**config.mk**
```make
export PLATFORM = asap7
export DESIGN_NAME = prog_loader
export DESIGN_NICKNAME = d
export VERILOG_FILES = /design/src/rtl/prog_loader.sv
export SDC_FILE = /design/constraint.sdc
export NUM_CORES = 1
export LEC_CHECK = 0
export BUFFER_PORTS_ARGS = -buffer_cell BUFx2_ASAP7_75t_R
export CAP_MARGIN = 10
export CELL_PAD_IN_SITES_DETAIL_PLACEMENT = 0
export CELL_PAD_IN_SITES_GLOBAL_PLACEMENT = 1
export CORE_UTILIZATION = 25
export CORNER = WC
export CTS_BUF_LIST = BUFx16f_ASAP7_75t_R
export DETAILED_ROUTE_END_ITERATION = 10
export HOLD_SLACK_MARGIN = 5.0
export PLACE_DENSITY = 0.62
export SETUP_SLACK_MARGIN = 10.0
export SYNTH_ARGS = -nofsm -noshare
export SYNTH_HDL_FRONTEND = slang
export SYNTH_SLANG_ARGS = --single-unit
```
**constraint.sdc**
```tcl
# times in ps, capacitances in fF
create_clock -name clk -period 510 [get_ports clk]
set_input_delay 0 -clock clk [delete_from_list [all_inputs] [get_ports clk]]
set_output_delay 0 -clock clk [all_outputs]
set_load 5 [all_outputs]
```
**src/rtl/prog_loader.sv**
```systemverilog
// -----------------------------------------------------------------------------
// prog_loader
//
// Receives a framed byte stream (LEN, N data bytes, CSUM) over a valid/ready
// handshake and writes the data bytes into the CPU program memory starting at
// address 0. The CPU is held frozen for the whole session. A good checksum
// ends with a one-cycle CPU reset pulse and releases the CPU. A bad length,
// a bad checksum or an abort leaves the CPU frozen and raises err.
//
// Ports:
//   clk        system clock, rising edge
//   rst        asynchronous reset, active low
//   start      one-cycle request to begin a session (IDLE/DONE/ERROR only)
//   abort      cancels an active session (LEN/DATA/CSUM only)
//   rx_valid   rx_data holds a byte
//   rx_data    incoming stream byte
//   rx_ready   loader accepts a byte this cycle
//   ram_we     memory write strobe, one cycle per data byte
//   ram_addr   memory write address
//   ram_wdata  memory write data
//   cpu_hold   CPU halt request, 1 = frozen
//   cpu_rst    one-cycle CPU reset pulse on successful release
//   busy       a session is active
//   done       sticky: last session succeeded
//   err        sticky: last session failed
// -----------------------------------------------------------------------------
module prog_loader #(
    parameter int ADDR_W = 4,
    parameter int DATA_W = 8,
    parameter int DEPTH  = 16
) (
    input  logic              clk,
    input  logic              rst,
    input  logic              start,
    input  logic              abort,
    input  logic              rx_valid,
    input  logic [DATA_W-1:0] rx_data,
    output logic              rx_ready,
    output logic              ram_we,
    output logic [ADDR_W-1:0] ram_addr,
    output logic [DATA_W-1:0] ram_wdata,
    output logic              cpu_hold,
    output logic              cpu_rst,
    output logic              busy,
    output logic              done,
    output logic              err
);

    // One extra bit so that a length of DEPTH and the final index both fit
    // without wrapping.
    localparam int CNT_W = ADDR_W + 1;

    typedef enum logic [2:0] {
        S_IDLE,
        S_LEN,
        S_DATA,
        S_CSUM,
        S_RELEASE,
        S_DONE,
        S_ERROR
    } state_e;

    state_e              state_q, state_d;
    logic [CNT_W-1:0]    len_q, len_d;
    logic [CNT_W-1:0]    idx_q, idx_d;
    logic [DATA_W-1:0]   sum_q, sum_d;
    logic                ram_we_q, ram_we_d;
    logic [ADDR_W-1:0]   ram_addr_q, ram_addr_d;
    logic [DATA_W-1:0]   ram_wdata_q, ram_wdata_d;
    logic                rx_ready_q, busy_q, cpu_hold_q, cpu_rst_q, done_q, err_q;

    logic                accept;
    logic [DATA_W-1:0]   csum_total;

    assign accept     = rx_valid && rx_ready_q;
    assign csum_total = sum_q + rx_data;

    // NOTE: every variable assigned here gets a default first, so no path
    // through the case statement leaves one unassigned and infers a latch.
    always_comb begin
        state_d     = state_q;
        len_d       = len_q;
        idx_d       = idx_q;
        sum_d       = sum_q;
        ram_we_d    = 1'b0;
        ram_addr_d  = ram_addr_q;
        ram_wdata_d = ram_wdata_q;

        case (state_q)
            S_IDLE, S_DONE, S_ERROR: begin
                if (start) begin
                    state_d = S_LEN;
                    idx_d   = '0;
                    sum_d   = '0;
                end
            end
            S_LEN: begin
                // abort wins over a byte offered in the same cycle
                if (abort) begin
                    state_d = S_ERROR;
                end else if (accept) begin
                    if (rx_data == '0 || int'(rx_data) > DEPTH) begin
                        state_d = S_ERROR;
                    end else begin
                        len_d   = CNT_W'(rx_data);
                        state_d = S_DATA;
                    end
                end
            end
            S_DATA: begin
                if (abort) begin
                    state_d = S_ERROR;
                end else if (accept) begin
                    ram_we_d    = 1'b1;
                    ram_addr_d  = idx_q[ADDR_W-1:0];
                    ram_wdata_d = rx_data;
                    sum_d       = sum_q + rx_data;
                    idx_d       = idx_q + CNT_W'(1);
                    if (idx_q + CNT_W'(1) == len_q) begin
                        state_d = S_CSUM;
                    end
                end
            end
            S_CSUM: begin
                if (abort) begin
                    state_d = S_ERROR;
                end else if (accept) begin
                    state_d = (csum_total == '0) ? S_RELEASE : S_ERROR;
                end
            end
            S_RELEASE: state_d = S_DONE;
            default:   state_d = S_IDLE;
        endcase
    end

    // All outputs are registered and decoded from the next state, so they
    // change on the same edge as the state they describe. done/err stay set
    // for as long as the FSM rests in DONE/ERROR, which makes them sticky
    // until the next accepted start.
    // NOTE: sequential state uses non-blocking assignments only, so every
    // register samples values from before the edge regardless of order.
    always_ff @(posedge clk or negedge rst) begin
        if (!rst) begin
            state_q     <= S_IDLE;
            len_q       <= '0;
            idx_q       <= '0;
            sum_q       <= '0;
            ram_we_q    <= 1'b0;
            ram_addr_q  <= '0;
            ram_wdata_q <= '0;
            rx_ready_q  <= 1'b0;
            busy_q      <= 1'b0;
            cpu_hold_q  <= 1'b0;
            cpu_rst_q   <= 1'b0;
            done_q      <= 1'b0;
            err_q       <= 1'b0;
        end else begin
            state_q     <= state_d;
            len_q       <= len_d;
            idx_q       <= idx_d;
            sum_q       <= sum_d;
            ram_we_q    <= ram_we_d;
            ram_addr_q  <= ram_addr_d;
            ram_wdata_q <= ram_wdata_d;
            rx_ready_q  <= state_d inside {S_LEN, S_DATA, S_CSUM};
            busy_q      <= state_d inside {S_LEN, S_DATA, S_CSUM, S_RELEASE};
            cpu_hold_q  <= state_d inside {S_LEN, S_DATA, S_CSUM, S_RELEASE, S_ERROR};
            cpu_rst_q   <= (state_d == S_RELEASE);
            done_q      <= (state_d == S_DONE);
            err_q       <= (state_d == S_ERROR);
        end
    end

    assign rx_ready  = rx_ready_q;
    assign ram_we    = ram_we_q;
    assign ram_addr  = ram_addr_q;
    assign ram_wdata = ram_wdata_q;
    assign cpu_hold  = cpu_hold_q;
    assign cpu_rst   = cpu_rst_q;
    assign busy      = busy_q;
    assign done      = done_q;
    assign err       = err_q;

endmodule
```
==> impl_metrics.toml, run 1 <==
[detailed_routing]
via_per_inst = 5.69
firstDrtPassIters = 3
totalWireLength_um = 673
dr_total_vias = 2395
drt_first_iter_violations = 57
routedWlPerCell_um = 1.60
ant_nets = 0
drc_errors = 0

[clocking]
cts_tree = "built"
htree_levels = 2
clkSinkCount = 40
clk-insertion-delay-late_ps = 56
cts_buffers = 5
path_clk_slew_ps = 15
clockBufferDepth = 2
cts-root-buf = "BUFx16f"

[pwr]
p_leak_nw = 458
powerDensity_nw_per_um2 = 8640
ir_worst_vdd_v = 0.00228

[placement]
place_congestion = 0.505
dp_hpwl_um = 515
io_buffer_count = 31
placed_area_sq_um = 42.0

[timing]
hold_viol_final = 0
fin_worst_skew_ps = 3.55
relSlewSlack_pct = 48.3
rsz0062_at_grt = "yes"
period_minus_slack_ps = 536
slew_viol_final = 0
fin_tns_setup_ps = -72.5
fin_ws_ps = -26.0
timing.final.crit_share_pct = 105
finalSetupViolCount = 4
max_slew.worst_pin.slew_ps = 166
max_freq_mhz = 1870

[yosys]
synth_top_area_share_pct = 43.7
synthCells = 237
yosys.area.top_type = "DFFASRHQNx1"
synthArstFlopShare_pct = 100
synth_area_per_cell_sq_um = 0.146
yosys_warnings = 1
synth_area_leaders = "DFFASRHQNx1 (44%), XNOR2x2 (6.5%), INVx1 (4.7%), OA21x2 (4.1%), AO21x1 (3.8%)"
yosysMostFrequentCell = "DFFASRHQNx1"
synth_cell_types = 38
yosys-top-cells-count = "DFFASRHQNx1 (40), INVx1 (37), AO21x1 (15)"
yosysSeqAreaShare_pct = 43.7
syn-cell-area_sq_um = 34.7
ys_ff_latch = 40
synth_ff_type = "DFFASRHQNx1"

[grt]
grt.total_usage_pct = 4.42
grt_pass1_vias = 2271
grt_overflow = 0
grt_start_max_net_pins = 24
grt_pass1_wl_um = 1100

[finish]
drive_gt1_share_pct = 39.4
layout.nets = 349
n_fill_cell = 685
finish.utilization_pct = 32.6
insertedDiodeCount = 0
area_growth_pct = 27.8
design_area_sq_um = 44.3

[worst_setup_path]
critPathArrivalTime_ps = 556
startpoint_type = "flop"
path_class = "flop to flop"
r2r_cells = 11
reg2reg_to = "busy"
cp.required_ps = 530
r2r_slack_ps = -26
crit_start = "sum_q[0]"
worst-path-max-fanout = 3
end_kind = "flop"
critPathCapture = "busy"
r2r-start = "sum_q[0]"

[floorplanning]
coreArea_sq_um = 136
dieArea_sq_um = 190
fp-row-count = 43
dieWidth_um = 13.8
start_util_pct = 25.5
io_pins = 32
die_h_um = 13.8

[flow_run]
maxCapViolCount = 0

[status]
status = "complete, but fails checks"
violations = "setup timing"

[worst_hold_path]
hold_class = "input pin to flop"
cells by family (layout without fill, tap and decap cells):
group | count (synthesis) | in the layout | synth area share (%)
other cells | 1 | 40 | 0.126
flops | 40 | 40 | 43.7
simple gates | 58 | 58 | 15.6
buf+inv | 53 | 112 | 8.74
fa+ha+maj | 6 | 6 | 2.48
compound gates | 57 | 57 | 19.0
xor+xnor | 22 | 22 | 10.4
how the worst min path moves through the flow:
stage / start / end / slack, ps / depth (start not counted)
floorplan: rst / busy / -28 / 0
global placement: rst / sum_q[3] / 24 / 1
detailed placement: rst / sum_q[3] / 25 / 1
CTS: rx_data[5] / ram_wdata[5] / 9 / 3
global route: rx_data[5] / ram_wdata[5] / 13 / 3
finish: rx_data[5] / ram_wdata[5] / 11 / 3
state kept, by name (all words and copies together), names as in the netlist:
name	cells
ram_addr	4
sum_q	8
len_q	5
cpu_hold	1
done	1
ram_we	1
busy	1
ram_wdata	8
idx_q	5
err	1
cpu_rst	1
state_q	3
rx_ready	1
repair_timing:
item,in CTS,in global routing
resized for setup,1,0
hold endpoints to repair,28,0
hold buffers,9,0
pin swaps,2,1
setup buffers,0,0
endpoints found under the setup margin,5,5
metal layers:
layer	vias up	routed length, um	track usage [%]
M7	-	0	0
M6	0	0	0
M5	0	16	1.06
M4	24	31	1.22
M3	84	327	8.85
M2	1355	298	10.3
M1	932	-	-
through the flow:
stage          setup slack [ps]  hold WS [ps]  cells  total power [W]
6_report                  -26.0          10.6    421         0.000383
3_3_place_gp              -29.9          23.9    405         0.000302
2_1_floorplan             -39.7         -28.2    276         0.000261
3_5_place_dp              -31.1          24.7    405         0.000303
5_1_grt                   -38.6          13.1    421         0.000399
4_1_cts                   -29.2          9.44    421         0.000387
cell type report:
class	count	area [sq um]	share of cell area, %
tie cells	40	1.75	3.95
repair buffers	65	4.77	10.8
clock buffers	5	1.60	3.62
clock inverters	2	0.102	0.230
inverters	40	1.82	4.11
well taps	86	2.51	5.66
multi-input cells	143	16.6	37.5
flip-flops and latches	40	15.2	34.2
where the power goes:
part / internal (W) / switching, W
clock: 0.0000534 / 0.0000275
combinational: 0.0000895 / 0.000102
sequential: 0.0000960 / 0.0000143
critical path: stages, from the launching register on:
cell	delay (ps)
DFFASRHQNx1	85
INVx1	20
AND2x2	35
FAx1	45
INVx1	23
MAJx2	45
AO221x1	43
AND2x2	32
XNOR2x2	45
AND5x2	52
OA21x2	42
XNOR2x1	33
layout by cell type, fill, tap and decap left out, drive strengths merged, types with 2 or more instances in the layout:
master / instances
AND2: 9
AND3: 13
AND4: 2
AND5: 2
AO21: 15
AO221: 3
AOI21: 3
BUF: 70
DFFASRHQN: 40
INV: 42
MAJ: 5
NAND2: 14
NOR2: 2
OA21: 14
OA211: 3
OAI21: 6
OAI22: 8
OR2: 5
OR3: 4
OR4: 5
TIEHI: 40
XNOR2: 19
XOR2: 3
Power figures use the tool's default switching activity.
==> inputs of run 2 (changes only) <==
Settings changed: CORE_ASPECT_RATIO from default to 0.7, CORE_MARGIN from default to 1.5.
==> impl_metrics.toml, run 2 (synthesis results as in run 1) <==
[worst_setup_path]
r2r_slack_ps = -24
worst-path-max-fanout = 3
startpoint_type = "flop"
path_class = "flop to flop"
end_kind = "flop"
cp.required_ps = 532
reg2reg_to = "busy"
r2r-start = "sum_q[0]"
critPathArrivalTime_ps = 555
r2r_cells = 11

[placement]
place_congestion = 0.556
place_ws_ps = -33.3
placed_area_sq_um = 41.5
io_buffer_count = 31
dp_hpwl_um = 540

[flow_run]
maxCapViolCount = 0

[detailed_routing]
dr_total_vias = 2418
firstDrtPassIters = 3
drc_errors = 0
via_per_inst = 5.96
totalWireLength_um = 720
routedWlPerCell_um = 1.77
drt_first_iter_violations = 60
ant_nets = 0

[status]
status = "complete, but fails checks"
violations = "setup timing"

[pwr]
powerDensity_nw_per_um2 = 8800
p_leak_nw = 457
ir_worst_vdd_v = 0.00207

[finish]
drive_gt1_share_pct = 39.2
final_cell_mix = "BUFx2 (62), DFFASRHQNx1 (40), TIEHIx1 (40)"
design_area_sq_um = 43.8
final_common_cell = "BUFx2"
layout.nets = 347
area_growth_pct = 26.4
insertedDiodeCount = 0

[clocking]
htree_levels = 2
cts_buffers = 5
clkSinkCount = 40
clk-insertion-delay-late_ps = 56
cts-root-buf = "BUFx16f"
path_clk_slew_ps = 15
clockBufferDepth = 2
cts_tree = "built"

[timing]
fin_worst_skew_ps = 3.55
finalSetupViolCount = 2
fin_hold_ws_ps = 3.18
relSlewSlack_pct = 42.9
hold_viol_final = 0
timing.final.crit_share_pct = 105
max_slew.worst_pin.slew_ps = 183
fin_tns_setup_ps = -42.4
rsz0062_at_grt = "yes"
fin_ws_ps = -23.6
max_freq_mhz = 1870
period_minus_slack_ps = 534
slew_viol_final = 0

[floorplanning]
fp-row-count = 36
dieWidth_um = 17.1
start_util_pct = 25.4
dieArea_sq_um = 220
io_pins = 32
die_h_um = 12.9
coreArea_sq_um = 136

[grt]
grt_pass1_wl_um = 1150
grt.total_usage_pct = 4.11
grt_start_max_net_pins = 27
grt_pass1_vias = 2239
grt_overflow = 0

[worst_hold_path]
hold_class = "input pin to asynchronous set/reset pin"
[run 2: cell types whose count changed in the layout (fill, tap and decap cells not counted), sizes merged]
cell  previous run  this run
BUF             70        68
INV             42        43
[run 2: worst max path at each step]
| stage | startpoint | end | cells past startpoint | slack, ps |
|---|---|---|---|---|
| floorplan | sum_q[0] | busy | 11 | -40 |
| global placement | sum_q[0] | busy | 11 | -31 |
| detailed placement | sum_q[0] | busy | 11 | -33 |
| CTS | sum_q[0] | busy | 11 | -28 |
| global route | sum_q[0] | busy | 11 | -44 |
| finish | sum_q[0] | busy | 11 | -24 |
[run 2: area by class of cell]
class,count,area (sq um)
Clock inverter,3,0.146
Fill cell,634,92.6
Inverter,40,1.82
Sequential cell,40,15.2
Tie cell,40,1.75
Timing Repair Buffer,63,4.61
Tap cell,72,2.10
Multi-Input combinational cell,143,16.6
Clock buffer,5,1.60
[run 2: timing repair]
item,CTS,global route
endpoints found under the hold margin,33,0
setup endpoints to repair,5,6
hold buffers,7,0
setup buffers,1,0
resized for setup,0,2
pin swaps,2,1
[run 2: power breakdown]
part / leakage [nW] / total, W / internal [W] / switching, W
combinational: 333 / 0.000193 / 0.0000893 / 0.000103
clock: 36.8 / 0.0000826 / 0.0000537 / 0.0000288
sequential: 88.0 / 0.000111 / 0.0000959 / 0.0000146
total: 457 / 0.000386 / 0.000239 / 0.000146
[run 2: metrics by stage]
step | total power [W] | utilization [%] | instances
floorplan | 0.000261 | - | 276
CTS | 0.000389 | 32.1 | 406
finish | 0.000386 | 32.1 | 406
global route | 0.000403 | 32.1 | 406
global placement | 0.000303 | 30.4 | 390
detailed placement | 0.000303 | 30.4 | 390
[run 2: critical path, stage by stage, from the launching register on]
cell,delay (ps)
DFFASRHQNx1,84
INVx1,20
AND2x2,35
FAx1,45
INVx1,22
MAJx2,45
AO221x1,44
AND2x2,32
XNOR2x2,45
AND5x2,51
OA21x2,43
XNOR2x1,34
[run 2: per-layer routing]
| metal | up-vias | wire, um | global-route usage [%] |
|---|---|---|---|
| M4 | 14 | 58 | 1.73 |
| M5 | 0 | 17 | 0.859 |
| M2 | 1366 | 348 | 10.9 |
| M1 | 931 | - | - |
| M6 | 0 | 0 | 0 |
| M3 | 107 | 295 | 6.83 |
| M7 | - | 0 | 0 |
==> inputs of run 3 (changes only) <==
Settings changed: ABC_AREA from default to 1, CORE_MARGIN 1.5 to default, PLACE_DENSITY 0.62 to 0.63.
==> impl_metrics.toml, run 3 <==
[worst_setup_path]
worst-path-max-fanout = 3
reg2reg_to = "busy"
end_kind = "flop"
path_cells = "INVx2, FAx1, BUFx3, NAND3x1, NOR2x1, OAI21x1, NOR2x1, NAND2x1, OAI21x1, NAND2x2, OAI21x1, NAND2x1"
critPathArrivalTime_ps = 505
crit_family = "simple AND/OR/NAND/NOR gates"
cp_slowest_cell = "DFFASRHQNx1"
r2r-start = "sum_q[1]"
crit_path_max_incr_delay_ps = 96
startpoint_type = "flop"
r2r_cells = 12
path_class = "flop to flop"
crit_path_frequent_cell = "OAI21x1"
r2r_slack_ps = 27
crit_start = "sum_q[1]"
cp.required_ps = 533
worst-path-buf-inv = 2

[yosys]
synth_xor_area_share_pct = 8.97
ys_ff_latch = 40
synth_top_area_share_pct = 39.1
yosys.area.top_type = "DFFASRHQNx1"
synth_ff_type = "DFFASRHQNx1"
synthCells = 301
synth_compound_area_share_pct = 17.9
yosys-top-cells-count = "INVx1 (62), DFFASRHQNx1 (40), NAND2x1 (26)"
synth_adder_area_share_pct = 0.526
synthArstFlopShare_pct = 100
synth_cell_types = 32
synth_comb_area_leader = "simple AND/OR/NAND/NOR gates"
yosysSeqAreaShare_pct = 39.1
yosys_warnings = 1
syn-cell-area_sq_um = 38.8
synth_area_per_cell_sq_um = 0.129
yosysMostFrequentCell = "INVx1"
synthSimpleGateAreaFrac_pct = 21.1
synth_area_leaders = "DFFASRHQNx1 (39%), INVx1 (7.0%), NAND2x1 (5.9%), NOR2x1 (5.2%), XOR2x2 (4.5%)"

[finish]
insertedDiodeCount = 0
final_common_cell = "INVx1"
design_area_sq_um = 46.4
final_cell_mix = "INVx1 (62), BUFx2 (48), DFFASRHQNx1 (40), TIEHIx1 (40), NAND2x1 (26)"
n_fill_cell = 764
area_growth_pct = 19.5
drive_gt1_share_pct = 26.1
layout.nets = 389

[floorplanning]
dieWidth_um = 16.9
dieArea_sq_um = 210
start_util_pct = 25.5
fp-row-count = 38
io_pins = 32
coreArea_sq_um = 152
die_h_um = 12.4

[detailed_routing]
via_per_inst = 5.98
drt_first_iter_violations = 40
totalWireLength_um = 789
dr_total_vias = 2704
ant_nets = 0
drc_errors = 0
routedWlPerCell_um = 1.75
firstDrtPassIters = 2

[timing]
timing.final.crit_share_pct = 94.6
fin_tns_setup_ps = 0
fin_ws_ps = 27.3
rsz0062_at_grt = "yes"
fin_worst_skew_ps = 3.38
period_minus_slack_ps = 483
finalSetupViolCount = 0
fin_hold_ws_ps = 8.44
relSlewSlack_pct = 48.2
max_freq_mhz = 2070
slew_viol_final = 0
max_slew.worst_pin.slew_ps = 166
hold_viol_final = 0

[clocking]
cts-root-buf = "BUFx16f"
htree_levels = 2
cts_buffers = 5
clkSinkCount = 40
cts_resized = 0
clockBufferDepth = 2
cts_tree = "built"
clk-insertion-delay-late_ps = 56
path_clk_slew_ps = 15

[status]
status = "finished clean"

[grt]
grt_pass1_vias = 2535
grt_pass1_wl_um = 1270
grt.total_usage_pct = 4.78
grt_start_max_net_pins = 24
grt_overflow = 0

[placement]
dp_hpwl_um = 599
placed_area_sq_um = 43.9
place_congestion = 0.549
place_ws_ps = 1.01
io_buffer_count = 31

[worst_hold_path]
hold_depth = 3
holdPathEnd = "ram_wdata[0]"
hold_class = "input pin to flop"
hold_start = "rx_data[0]"

[pwr]
p_leak_nw = 466
finalPower_w = 0.000363
ir_worst_vdd_v = 0.00260
powerDensity_nw_per_um2 = 7840

[flow_run]
maxCapViolCount = 0
-- run 3: timing repair --
action	4_1_cts	5_1_grt
pin swaps	1	2
endpoints found under the setup margin	3	3
setup buffers	2	2
hold endpoints to repair	26	0
hold buffers	5	0
-- run 3: through the flow --
| stage | instances | utilization (%) |
|---|---|---|
| 3_3_place_gp | 435 | 28.8 |
| 5_1_grt | 452 | 30.4 |
| 2_1_floorplan | 340 | - |
| 4_1_cts | 450 | 30.3 |
| 3_5_place_dp | 435 | 28.8 |
| 6_report | 452 | 30.4 |
-- run 3: worst min-delay path, cell delays in order --
cell    delay (ps)
BUFx2           32
AND3x1          27
AO21x1          26
-- run 3: how the worst max path moves through the flow --
stage,endpoint,slack (ps),cells past startpoint
2_1_floorplan,busy,16,12
3_3_place_gp,cpu_hold,16,11
3_5_place_dp,busy,1,11
4_1_cts,busy,24,12
5_1_grt,cpu_hold,3,12
6_report,busy,27,12
-- run 3: logic make-up (layout without fill, tap and decap cells) --
logic type / Yosys count / count (layout)
fa+ha+maj: 1 / 1
flops: 40 / 40
simple gates: 87 / 87
compound gates: 63 / 63
buf+inv: 88 / 124
other cells: 1 / 40
xor+xnor: 21 / 21
-- run 3: final cells by class --
class	count	area (sq um)	share of cell area, %
multi-input cells	172	18.9	40.7
clock buffers	5	1.60	3.46
flip-flops and latches	40	15.2	32.7
clock inverters	3	0.190	0.409
tie cells	40	1.75	3.77
well taps	76	2.22	4.78
repair buffers	49	3.59	7.73
inverters	67	3.00	6.48
-- run 3: power by group --
part | leakage (nW) | internal (W) | switching, W
logic | 345 | 0.0000690 | 0.000107
registers | 83.5 | 0.0000865 | 0.0000158
clock network | 37.8 | 0.0000542 | 0.0000300
-- run 3: metal layers --
metal	GRT usage (%)	vias to the layer above	wire (um)
M5	1.04	0	22
M2	12.3	1531	359
M6	0	0	0
M4	1.69	24	58
M7	0	-	0
M3	8.44	122	348
M1	-	1027	-
